File: config.mk
export PLATFORM = ihp-sg13g2
export DESIGN_NAME = elevator_call_latch_flat
export DESIGN_NICKNAME = d
export VERILOG_FILES = /design/src/rtl/elevator_call_latch_pkg.sv /design/src/rtl/elevator_call_latch_if.sv /design/src/rtl/elevator_call_latch_debounce.sv /design/src/rtl/elevator_call_latch.sv /design/src/flat_wrapper.sv
export SDC_FILE = /design/constraint.sdc
export NUM_CORES = 1
export LEC_CHECK = 0
export ABC_AREA = 1
export BUFFER_PORTS_ARGS = -buffer_cell sg13g2_buf_2
export CAP_MARGIN = 5
export CORE_UTILIZATION = 43
export DETAILED_ROUTE_END_ITERATION = 7
export GPL_TIMING_DRIVEN = 0
export PLACE_DENSITY = 0.79
export SYNTH_ARGS = -nofsm -noshare
export SYNTH_HDL_FRONTEND = slang
export SYNTH_HIERARCHICAL = 1
export SYNTH_SLANG_ARGS = --single-unit
File: constraint.sdc
create_clock -name clk -period 2.95 [get_ports clk]
set_clock_uncertainty 0.2 [all_clocks]
set_input_delay 0.295 -clock clk [delete_from_list [all_inputs] [get_ports clk]]
set_output_delay 0.295 -clock clk [all_outputs]
set_load 0.01 [all_outputs]
File: src/rtl/elevator_call_latch_pkg.sv
// Request channel map shared with the elevator FSM, so clr and req wiring agree on bit indices.
package elevator_pkg;

    localparam int NUM_REQ = 7;

    localparam int REQ_F1UP = 0;
    localparam int REQ_F2DN = 1;
    localparam int REQ_F2UP = 2;
    localparam int REQ_F3DN = 3;
    localparam int REQ_CAR1 = 4;
    localparam int REQ_CAR2 = 5;
    localparam int REQ_CAR3 = 6;

    typedef logic [NUM_REQ-1:0] req_vec_t;

    function automatic logic [2:0] req_count(input req_vec_t v);
        logic [2:0] n;
        n = '0;
        for (int i = 0; i < NUM_REQ; i++) n = n + 3'(v[i]);
        return n;
    endfunction

endpackage

File: src/rtl/elevator_call_latch_if.sv
// Button/clear inputs and latched request outputs of the call latch.
interface elevator_call_latch_if;
    import elevator_pkg::*;

    req_vec_t   btn_raw;
    req_vec_t   clr;
    req_vec_t   req;
    logic       req_any;
    logic [2:0] req_cnt;

    modport master (output btn_raw, clr, input req, req_any, req_cnt);
    modport slave  (input btn_raw, clr, output req, req_any, req_cnt);

endinterface

File: src/rtl/elevator_call_latch_debounce.sv
// One button channel: 2-flop synchroniser, plus a stability filter when CALL_DEBOUNCE_EN is defined.
module call_debounce #(
    parameter int DEBOUNCE_CYCLES = 16
) (
    input  logic clk,
    input  logic rst_n,
    input  logic btn_raw,
    output logic lvl
);

    if (DEBOUNCE_CYCLES < 2) begin : g_cfg_check
        $error("DEBOUNCE_CYCLES must be at least 2");
    end

    logic [1:0] sync;

    always_ff @(posedge clk or negedge rst_n) begin
        if (!rst_n) sync <= '0;
        else        sync <= {sync[0], btn_raw};
    end

`ifdef CALL_DEBOUNCE_EN
    localparam int CNT_W = $clog2(DEBOUNCE_CYCLES) + 1;
    localparam logic [CNT_W-1:0] CNT_LAST = CNT_W'(DEBOUNCE_CYCLES - 1);

    logic [CNT_W-1:0] cnt;
    logic             stable;

    // Any agreement restarts the count, so only an unbroken run of the new level is accepted.
    always_ff @(posedge clk or negedge rst_n) begin
        if (!rst_n) begin
            cnt    <= '0;
            stable <= 1'b0;
        end else if (sync[1] == stable) begin
            cnt <= '0;
        end else if (cnt == CNT_LAST) begin
            stable <= sync[1];
            cnt    <= '0;
        end else begin
            cnt <= cnt + 1'b1;
        end
    end

    assign lvl = stable;
`else
    assign lvl = sync[1];
`endif

endmodule

File: src/rtl/elevator_call_latch.sv
// Sticky hall/car call latch: per-channel edge detect, clear-priority latch and request popcount.
module elevator_call_latch
    import elevator_pkg::*;
#(
    parameter int DEBOUNCE_CYCLES = 16
) (
    input  logic                  clk,
    input  logic                  rst_n,
    elevator_call_latch_if.slave  bus
);

    req_vec_t lvl;
    req_vec_t lvl_d;
    req_vec_t rise;
    req_vec_t req;

    for (genvar i = 0; i < NUM_REQ; i++) begin : g_chan
        call_debounce #(
            .DEBOUNCE_CYCLES (DEBOUNCE_CYCLES)
        ) u_deb (
            .clk     (clk),
            .rst_n   (rst_n),
            .btn_raw (bus.btn_raw[i]),
            .lvl     (lvl[i])
        );
    end

    assign rise = lvl & ~lvl_d;

    // Clear wins over a same-cycle rise; a held button cannot re-latch because only edges set req.
    always_ff @(posedge clk or negedge rst_n) begin
        if (!rst_n) begin
            lvl_d <= '0;
            req   <= '0;
        end else begin
            lvl_d <= lvl;
            req   <= (req | rise) & ~bus.clr;
        end
    end

    assign bus.req     = req;
    assign bus.req_any = |req;
    assign bus.req_cnt = req_count(req);

endmodule

File: src/flat_wrapper.sv
// flat-port wrapper written by rule: the top's interface ports become plain ports
module elevator_call_latch_flat import elevator_pkg::*;
#(
    parameter int DEBOUNCE_CYCLES = 16
)
  (clk, rst_n, bus_btn_raw, bus_clr, bus_req, bus_req_any, bus_req_cnt);
  elevator_call_latch_if bus_i ();
  input  logic clk;
  input  logic rst_n;
  input wire logic [$bits(bus_i.btn_raw)-1:0] bus_btn_raw;
  input wire logic [$bits(bus_i.clr)-1:0] bus_clr;
  output wire logic [$bits(bus_i.req)-1:0] bus_req;
  output wire logic [$bits(bus_i.req_any)-1:0] bus_req_any;
  output wire logic [$bits(bus_i.req_cnt)-1:0] bus_req_cnt;
  assign bus_i.btn_raw = bus_btn_raw;
  assign bus_i.clr = bus_clr;
  assign bus_req = bus_i.req;
  assign bus_req_any = bus_i.req_any;
  assign bus_req_cnt = bus_i.req_cnt;
  elevator_call_latch #(.DEBOUNCE_CYCLES(DEBOUNCE_CYCLES)) u_core (.clk(clk), .rst_n(rst_n), .bus(bus_i));
endmodule
* Word-level counts from Yosys, hierarchy flattened *
Cells that the tools add are included.

storage, ports and cells
  register bits = 28
  input bits = 16
  output and inout port bits = 11
  word-level logic and storage cells = 21

operators by class
  add/sub/neg operators = 6
  bitwise operators = 5
  reduce and logical (&&, ||, !) cells = 1

operators with widths
  operator                                number
  3-bit by 1-bit adder with 3-bit output  5
  7-bit bitwise AND                       2
  7-bit inverter                          2
  7-bit bitwise OR                        1
  7-bit OR reduction                      1
  1-bit by 1-bit adder with 2-bit output  1

* Logic depth before layout (Yosys ltp) *
Gate-level depths: netlist of run 1.

  depth after elaboration = 6
  mapped depth = 12
  gate-level depth less buffers = 12

* Hierarchy *
The synthesis of run 1 kept the hierarchy.

by module, submodules not included
  module               times used  cells an instance  area an instance (µm²)
  elevator_call_latch  1           69                 1173.9
  call_debounce        7           2                  98.0

* Least setup slack after synthesis of run 1 *
OpenSTA, ideal clock, no wires.

  path type = reg-to-output
  start = register u_core.req[3], in the netlist u_core/bus.req[3]
  end = output bus_req_cnt[1]
  data arrival time = 889 ps
  slack = 1566 ps
  cell stages (with the launch flop) = 9
  cell sequence = dfrbpq_1 > inv_4 > nand2_2 > nand2_2 > o21ai_1 > xnor2_1 > xnor2_1 > nand2_1 > nand2_1

between the ends
  word-level cells in the longest chain between the ends = 4

ends and longest elaborated chain
  element                                               line                           RTL
  start: declaration                                    elevator_call_latch.sv:15      req_vec_t req;
  start signal: assignment                              elevator_call_latch.sv:37      req <= (req | rise) & ~bus.clr;
  3-bit by 1-bit adder with 3-bit output (4 in series)  elevator_call_latch_pkg.sv:19  for (int i = 0; i < NUM_REQ; i++) n = n + 3'(v[i]);
  end: declaration                                      flat_wrapper.sv:14             output wire logic [$bits(bus_i.req_cnt)-1:0] bus_req_cnt;

Every way passes these cells.

* Final worst setup path of run 1 *
  start = register u_core.req[3], in the netlist u_core/bus.req[3]
  end = output bus_req_cnt[2]

Same word-level chain as after synthesis.

==> impl_metrics.yaml, run 1 <==
clock_tree:
  cts_resized: 0
  cts_buffers: 5
  clk_transition_reported_paths_ns: 0.07
  cts_tree: "built"
  clk_latency_ns: 0.19
  ctsRootBufferMaster: "buf_2"
  cts_sinks: 28
  clock_path_buffers: 2
  htree_levels: 2
  cts_setup_buffers: 0
synthesis:
  netlist_instances: 83
  synth_top_area_cell: "dfrbpq_1"
  synth_cell_types: 16
  ys.flop_type: "dfrbpq_1"
  synth_commonest_cells: "dfrbpq_1 (28), nand2_1 (10), a21oi_1 (9)"
  yosys.cell_count.top_type: "dfrbpq_1"
  ys_seq_elements: 28
  yosysSeqAreaShare: 0.738
  synth_nets: 99
  synth_area_mm2: 0.00186
  avgSynthCellArea_um2: 22.4
  yosys_warnings: 11
  synth_top_area_share: 0.738
  synth_area_leaders: "dfrbpq_1 (74%), a21oi_1 (4.4%), nand2_1 (3.9%)"
die:
  rows: 17
  die_w_um: 101
  n_tap_cell: 0
  dieArea_mm2: 0.0102
  start_util: 0.443
  die_y_um: 101
  core_area_mm2: 0.00419
  pin_count: 27
power_and_ir_drop:
  power_uw: 701
  peakVddDrop_mv: 2.15
  powerDensity_mw_per_mm2: 290
  p_leak_nw: 129
worst_setup_path:
  worst_setup_path_start_kind: "flip-flop"
  crit_type: "flip-flop to output pin"
  r2r_slack_ns: 2.10
  worst-r2r-cell-count: 1
  r2r_end: "u_core/g_chan[2].u_deb/sync[1]"
  crit_fanout: 3
  arrival_ns: 1.34
  r2r_start: "u_core/g_chan[2].u_deb/sync[0]"
  end_kind: "output pin"
  crit_end: "bus_req_cnt[2]"
  cp-startpoint: "u_core/bus.req[3]"
  crit_required_ns: 2.46
final_layout:
  drive_gt1_frac: 0.284
  seqCellArea_mm2: 0.00137
  nets: 152
  postLayoutCellArea_mm2: 0.00242
  fin_util: 0.577
  multiInputGateArea_um2: 437
  finalNonFillerCells: 134
  area_growth_syn_to_layout_pct: 30.2
  antenna_cells: 0
  num-fill-cells: 215
timing:
  worst_pin_slew_ns: 0.226
  max_freq_mhz: 544
  slew_violations: 0
  fin_crit_sh: 0.624
  rsz0062_at_grt: "no"
  period_needed_ns: 1.84
  relSlewSlack: 0.910
  setup_viol: 0
  drv_fanout: 0
  worst_slack_ns: 1.11
  tns_ns: 0
  hold_slack_ns: 0.00245
  hold_violations: 0
drt:
  dr.pass1.iters: 3
  ant_nets: 0
  wl_metal3_um: 1200
  drt-vias-per-instance: 5.16
  drtIter0Drc: 25
  drt-wirelength-per-cell_um: 21.2
  drt_wl_total_um: 2850
  vias: 691
  drc: 0
  wl_metal2_um: 1640
  metal4_length_um: 0
flow_run:
  drv_cap: 0
place:
  placed_area_mm2: 0.00213
  place_hpwl_um: 2180
  dp_slack_ns: 1.36
  dpl.cell_count: 114
  io_buffers: 26
  place.gp.congestion: 0.506
run_status:
  status: "completed"
grt:
  antenna_found_initial: 0
  grt_pass1_vias: 788
  grt_pass1_wl_um: 4630
  grt_overflow: 0
  grt_max_degree: 9
  track_usage: 0.0428
min_path:
  hp-class: "flip-flop to flip-flop"
-- state kept, by name (all words and copies together), names as in the netlist --
name and flops:
u_core/lvl_d 7, u_core/bus.req 7, u_core/g_chan.u_deb/sync 14
-- repair_timing --
item,in CTS,in global routing
setup endpoints to repair,0,0
hold buffers,15,0
endpoints found under the hold margin,15,0
-- worst min path at each step --
stage                                        start                              to  cells past startpoint
finish              u_core/g_chan[3].u_deb/sync[0]  u_core/g_chan[3].u_deb/sync[1]                      0
global route        u_core/g_chan[3].u_deb/sync[0]  u_core/g_chan[3].u_deb/sync[1]                      0
CTS                 u_core/g_chan[3].u_deb/sync[0]  u_core/g_chan[3].u_deb/sync[1]                      0
detailed placement  u_core/g_chan[2].u_deb/sync[0]  u_core/g_chan[2].u_deb/sync[1]                      0
global placement    u_core/g_chan[6].u_deb/sync[0]  u_core/g_chan[6].u_deb/sync[1]                      0
floorplan           u_core/g_chan[0].u_deb/sync[0]  u_core/g_chan[0].u_deb/sync[1]                      0
-- cell type report --
| class | instances | share of cell area |
|---|---|---|
| Clock buffer | 5 | 0.0187 |
| Inverter | 8 | 0.0210 |
| Multi-Input combinational cell | 47 | 0.181 |
| Sequential cell | 28 | 0.566 |
| Timing Repair Buffer | 46 | 0.213 |
-- worst max-delay path: stages, from the launching register on --
cell      delay (ns)
dfrbpq_1        0.24
inv_4           0.04
nand2_2         0.05
nand2_2         0.05
o21ai_1         0.20
xnor2_1         0.21
xnor2_1         0.16
nand2_1         0.08
nand2_1         0.04
buf_2           0.08
-- routing by layer --
metal	part of all wire	vias up	track usage
Metal1	-	392	-
Metal4	0	0	0
Metal3	0.42	0	0.0657
Metal2	0.58	299	0.111
Metal5	0	-	0
-- kinds of logic after synthesis --
kind of cell              after synthesis  synth area share
and+or+nand+nor                        32             0.147
buffers and inverters                   8            0.0273
DFF                                    28             0.738
xor gates and xnor gates                4            0.0312
AOI/OAI and AO/OA                      11            0.0566
-- cell usage in the layout, fill, tap and decap left out, types with 3 or more instances in the layout --
| cell | netlist | layout |
|---|---|---|
| buf_2 | 0 | 31 |
| dfrbpq_1 | 28 | 28 |
| dlygate4sd3_1 | 0 | 15 |
| nand2_1 | 10 | 10 |
| a21oi_1 | 9 | 9 |
| nand2b_1 | 8 | 8 |
| inv_1 | 6 | 6 |
| nand3_1 | 5 | 5 |
| buf_1 | 0 | 5 |
| nand2_2 | 4 | 4 |
| xnor2_1 | 3 | 3 |
| nor2_1 | 3 | 3 |
-- report_power, final --
group / switching [mW] / internal (mW)
Sequential: 0.00614 / 0.520
Clock: 0.0667 / 0.0341
Combinational: 0.0351 / 0.0391
Total: 0.108 / 0.593
No activity file was read; power rests on OpenSTA's default activity.
==> run 2: changes to the inputs <==
--- a/config.mk
+++ b/config.mk
@@ -5,13 +5,13 @@
 export SDC_FILE = /design/constraint.sdc
 export NUM_CORES = 1
 export LEC_CHECK = 0
-export ABC_AREA = 1
+export ABC_AREA = 0
 export BUFFER_PORTS_ARGS = -buffer_cell sg13g2_buf_2
 export CAP_MARGIN = 5
 export CORE_UTILIZATION = 43
 export DETAILED_ROUTE_END_ITERATION = 7
 export GPL_TIMING_DRIVEN = 0
-export PLACE_DENSITY = 0.79
+export PLACE_DENSITY = 0.82
 export SYNTH_ARGS = -nofsm -noshare
 export SYNTH_HDL_FRONTEND = slang
 export SYNTH_HIERARCHICAL = 1
==> constraint.sdc (replaced) <==
create_clock -name clk -period 1.5 [get_ports clk]
set_clock_uncertainty 0.2 [all_clocks]
set_input_delay 0.15 -clock clk [delete_from_list [all_inputs] [get_ports clk]]
set_output_delay 0.15 -clock clk [all_outputs]
set_load 0.01 [all_outputs]
==> impl_metrics.yaml, run 2 <==
clock_tree:
  ctsRootBufferMaster: "buf_2"
  clk_transition_reported_paths_ns: 0.07
  cts_buffers: 5
  clock_path_buffers: 2
  clk_latency_ns: 0.20
  cts_sinks: 28
  cts_tree: "built"
  htree_levels: 2
timing:
  hold_slack_ns: 0.00401
  rsz0062_at_grt: "yes"
  fin_crit_sh: 1.00
  slew_violations: 0
  drv_fanout: 0
  worst_slack_ns: -0.00252
  relSlewSlack: 0.913
  period_needed_ns: 1.50
  tns_ns: -0.00252
  setup_viol: 1
  max_freq_mhz: 666
  worst_pin_slew_ns: 0.219
  hold_violations: 0
final_layout:
  largest_register_ffs: 14
  final_cell_mix: "buf_2 (34), dfrbpq_1 (23), buf_1 (16), dlygate4sd3_1 (14), a21oi_1 (10)"
  final_common_cell: "buf_2"
  drive_gt1_frac: 0.303
  fin_util: 0.623
  antenna_cells: 0
  regMostFlops: "u_core/g_chan.u_deb/sync"
  top_regs: "u_core/g_chan.u_deb/sync: 14 flops, u_core/bus.req: 7 flops, u_core/lvl_d: 7 flops"
  area_growth_syn_to_layout_pct: 38.2
  nets: 170
  finalNonFillerCells: 152
  postLayoutCellArea_mm2: 0.00265
worst_setup_path:
  crit_type: "flip-flop to output pin"
  crit_required_ns: 1.15
  arrival_ns: 1.15
  r2r_end: "u_core/bus.req[0]"
  r2r_slack_ns: 0.69
  r2r_start: "u_core/bus.req[0]"
  crit_fanout: 4
  cp-startpoint: "u_core/bus.req[5]"
  worst-r2r-cell-count: 4
  end_kind: "output pin"
  worst_setup_path_start_kind: "flip-flop"
  crit_end: "bus_req_cnt[1]"
die:
  die_w_um: 102
  pin_count: 27
  dieArea_mm2: 0.0104
  die_y_um: 102
  core_area_mm2: 0.00426
  start_util: 0.451
  n_tap_cell: 0
  rows: 17
synthesis:
  synth_compound_area_frac: 0.103
  avgSynthCellArea_um2: 22.1
  synth.area.mux_share: 0
  synth_area_leaders: "dfrbpq_1 (71%), xnor2_1 (5.3%), a21oi_1 (5.2%)"
  synth_top_area_cell: "dfrbpq_1"
  synth_cell_types: 18
  yosysSeqAreaShare: 0.715
  synth_comb_area_leader: "compound AO/OA/AOI/OAI gates"
  synth_commonest_cells: "dfrbpq_1 (28), a21oi_1 (11), nor2_1 (8)"
  netlist_instances: 87
  yosys_warnings: 11
  yosys.cell_count.top_type: "dfrbpq_1"
  synth-simple-area-share: 0.100
  synth_top_area_share: 0.715
  synth_nets: 103
  ys.flop_type: "dfrbpq_1"
  yosys.area_share.xor_xnor: 0.0529
  synth_area_mm2: 0.00192
  ys_seq_elements: 28
grt:
  grt_pass1_vias: 799
  antenna_found_initial: 0
  track_usage: 0.0476
  grt_pass1_wl_um: 5270
  grt_max_degree: 9
  grt_overflow: 0
drt:
  drt-wirelength-per-cell_um: 23.2
  wl_metal2_um: 2130
  dr.pass1.iters: 4
  vias: 826
  drc: 0
  drtIter0Drc: 46
  wl_metal3_um: 1300
  metal4_length_um: 92
  ant_nets: 0
  drt-vias-per-instance: 5.43
  drt_wl_total_um: 3530
min_path:
  hp-class: "flip-flop to flip-flop"
place:
  place_hpwl_um: 2370
  placed_area_mm2: 0.00221
  io_buffers: 26
  place.gp.congestion: 0.494
  dpl.cell_count: 121
power_and_ir_drop:
  peakVddDrop_mv: 4.26
  p_leak_nw: 122
  powerDensity_mw_per_mm2: 536
flow_run:
  drv_cap: 0
run_status:
  status: "complete, but fails checks"
  violations: "setup timing"
run 2: cell count changes in the layout (fill, tap and decap cells not counted), sizes merged, moves of 2 or more:
cell,change
buf,+17
nand2,-10
nand3,-5
nor2,+5
nand2b,-4
xnor2,+4
o21ai,+3
a21o,+2
a22oi,+2
and2,+2
run 2: what timing repair did:
action / in CTS / in global routing
hold buffers: 14 / 0
setup endpoints to repair: 2 / 2
resized for setup: 16 / 3
setup buffers: 5 / 9
pin swaps: 8 / 7
hold endpoints to repair: 14 / 0
run 2: worst max-delay path, stage by stage (launching register included):
cell,delay (ns)
dfrbpq_2,0.21
xnor2_1,0.11
xnor2_1,0.12
buf_2,0.13
and3_1,0.13
o21ai_1,0.08
xnor2_1,0.10
buf_2,0.09
run 2: power by group:
group	total (mW)	internal [mW]	switching, mW
registers	1.04	1.03	0.0131
logic	0.183	0.101	0.0817
clock network	0.200	0.0671	0.133
run 2: worst min path at each step:
stage / start / endpoint / slack (ns) / cells after the start
6_report: u_core/g_chan[4].u_deb/sync[0] / u_core/g_chan[4].u_deb/sync[1] / 0.004 / 0
5_1_grt: u_core/g_chan[4].u_deb/sync[0] / u_core/g_chan[4].u_deb/sync[1] / 0.01 / 0
4_1_cts: u_core/g_chan[4].u_deb/sync[0] / u_core/g_chan[4].u_deb/sync[1] / 0.003 / 0
3_5_place_dp: u_core/g_chan[4].u_deb/sync[0] / u_core/g_chan[4].u_deb/sync[1] / -0.02 / 0
3_3_place_gp: u_core/g_chan[2].u_deb/sync[0] / u_core/g_chan[2].u_deb/sync[1] / -0.02 / 0
2_1_floorplan: bus_btn_raw[0] / u_core/g_chan[0].u_deb/sync[0] / -0.02 / 0
run 2: cell type report:
type | count | area (µm²)
inverter | 7 | 38.1
multi-input combinational | 50 | 510
timing repair buffer | 62 | 679
fill | 209 | 1600
sequential | 28 | 1380
clock buffer | 5 | 45.4
run 2: layer usage:
layer / track usage / part of all wire / up-vias
Metal4: 0 / 0.026 / 0
Metal2: 0.138 / 0.60 / 364
Metal1: - / - / 441
Metal3: 0.0630 / 0.37 / 21
Metal5: 0 / 0 / -
run 2: kinds of logic after synthesis:
kind of cell    after synthesis
compound gates               20
xor+xnor                      7
buf+inv                       9
flops                        28
simple gates                 23
run 2: through the flow:
| step | power, mW | setup slack (ns) |
|---|---|---|
| after floorplan | 1.12 | 0.302 |
| after global placement | 1.17 | 0.199 |
| after detailed placement | 1.19 | 0.0797 |
| after CTS | 1.42 | -0.00365 |
| after global routing | 1.48 | -0.123 |
| final | 1.42 | -0.00252 |
==> run 3: changes to the inputs <==
==> constraint.sdc (replaced) <==
create_clock -name clk -period 1.5 [get_ports clk]
set_clock_uncertainty 0.2 [all_clocks]
set_input_delay 0.15 -clock clk [delete_from_list [all_inputs] [get_ports clk]]
set_output_delay 0.15 -clock clk [all_outputs]
set_load 0.005 [all_outputs]
==> impl_metrics.yaml, run 3 (synthesized netlist as in run 2, its figures left out) <==
min_path:
  hp-start: "u_core/g_chan[4].u_deb/sync[0]"
  hp-class: "flip-flop to flip-flop"
  min_to: "u_core/g_chan[4].u_deb/sync[1]"
  holdPathStages: 0
drt:
  ant_nets: 0
  vias: 827
  drc: 0
  dr.pass1.iters: 4
  drt-vias-per-instance: 5.51
  wl_metal2_um: 2070
  wl_metal3_um: 1330
  drt_wl_total_um: 3530
  metal4_length_um: 133
  drt-wirelength-per-cell_um: 23.5
  drtIter0Drc: 47
final_layout:
  nets: 168
  drive_gt1_frac: 0.307
  top_regs: "u_core/g_chan.u_deb/sync: 14 flops, u_core/bus.req: 7 flops, u_core/lvl_d: 7 flops"
  antenna_cells: 0
  num-fill-cells: 208
  multiInputGateArea_um2: 510
  postLayoutCellArea_mm2: 0.00265
  fin_util: 0.623
  finalNonFillerCells: 150
  final_cell_mix: "buf_2 (33), dfrbpq_1 (23), dlygate4sd3_1 (14), buf_1 (14), a21oi_1 (10)"
  largest_register_ffs: 14
  final_common_cell: "buf_2"
  seqCellArea_mm2: 0.00138
  regMostFlops: "u_core/g_chan.u_deb/sync"
  area_growth_syn_to_layout_pct: 38.2
timing:
  period_needed_ns: 1.49
  slew_violations: 0
  relSlewSlack: 0.912
  worst_pin_slew_ns: 0.219
  drv_fanout: 0
  hold_violations: 0
  setup_viol: 0
  rsz0062_at_grt: "yes"
  max_freq_mhz: 671
  fin_crit_sh: 0.994
  tns_ns: 0
power_and_ir_drop:
  peakVddDrop_mv: 4.26
  powerDensity_mw_per_mm2: 534
  power_mw: 1.42
  p_leak_nw: 121
clock_tree:
  ctsRootBufferMaster: "buf_2"
  clk_latency_ns: 0.20
  cts_buffers: 5
  clock_path_buffers: 2
  cts_tree: "built"
  cts_sinks: 28
  htree_levels: 2
  clk_transition_reported_paths_ns: 0.07
die:
  n_tap_cell: 0
  die_w_um: 102
  start_util: 0.451
  core_area_mm2: 0.00426
  rows: 17
  dieArea_mm2: 0.0104
  die_y_um: 102
  pin_count: 27
worst_setup_path:
  worst-r2r-cell-count: 4
  r2r_start: "u_core/bus.req[0]"
  r2r_end: "u_core/bus.req[0]"
  r2r_slack_ns: 0.69
  path_buf_inv: 2
  crit_chain: "xnor2_1 > xnor2_1 > buf_2 > and3_1 > o21ai_1 > xnor2_1 > buf_2"
  crit_required_ns: 1.15
  worst_setup_path_start_kind: "flip-flop"
  cpLargestDelayFamily: "XOR/XNOR gates"
  arrival_ns: 1.14
  max_stage_delay_ns: 0.21
  crit_fanout: 4
  crit_type: "flip-flop to output pin"
  crit_slowest_cell: "dfrbpq_2"
  end_kind: "output pin"
  path_common_cell: "xnor2_1"
place:
  place.gp.congestion: 0.494
  placed_area_mm2: 0.00221
  io_buffers: 26
  dpl.cell_count: 121
  place_hpwl_um: 2370
grt:
  track_usage: 0.0476
  grt_pass1_vias: 799
  antenna_found_initial: 0
  grt_max_degree: 9
  grt_pass1_wl_um: 5270
  grt_overflow: 0
run_status:
  status: "completed"
flow_run:
  drv_cap: 0
==> run 3: worst max path at each step <==
stage                                  from        endpoint  slack (ns)  cells past startpoint
final                     u_core/bus.req[3]  bus_req_cnt[1]       0.009                      7
after detailed placement  u_core/bus.req[1]  bus_req_cnt[2]        0.09                      8
after global placement    u_core/bus.req[5]  bus_req_cnt[1]        0.21                      6
after floorplan           u_core/bus.req[5]  bus_req_cnt[1]        0.34                      5
after CTS                 u_core/bus.req[0]  bus_req_cnt[2]       0.001                      7
after global routing      u_core/bus.req[0]  bus_req_cnt[2]       -0.12                      7
==> run 3: per-layer routing <==
layer / GRT usage / vias to the layer above / part of all wire
Metal3: 0.0630 / 24 / 0.38
Metal4: 0 / 0 / 0.038
Metal5: 0 / - / 0
Metal1: - / 436 / -
Metal2: 0.138 / 367 / 0.59
==> run 3: final cells by class <==
type                            count  share of cell area
Multi-Input combinational cell     50               0.192
Sequential cell                    28               0.521
Clock buffer                        5              0.0171
Timing Repair Buffer               60               0.256
Inverter                            7              0.0144
==> run 3: power by group <==
part / total [mW] / internal (mW) / switching (mW)
combinational: 0.178 / 0.102 / 0.0752
clock: 0.200 / 0.0671 / 0.133
sequential: 1.04 / 1.03 / 0.0133
==> run 3: metrics by stage <==
step	hold slack, ns	setup slack (ns)
global placement	-0.0158	0.206
CTS	0.00309	0.000986
finish	0.00401	0.00913
detailed placement	-0.0158	0.0877
global route	0.0121	-0.117
floorplan	-0.0178	0.343
==> run 3: what timing repair did <==
action,CTS,global route
setup endpoints to repair,2,2
resized for setup,14,5
pin swaps,8,7
endpoints found under the hold margin,14,0
hold buffers,14,0
setup buffers,5,7
==> run 3: worst register-to-register path, stage by stage, from the launching register on <==
cell,delay (ns)
dfrbpq_2,0.21
buf_8,0.08
buf_1,0.08
a21oi_1,0.09
nor2_1,0.05
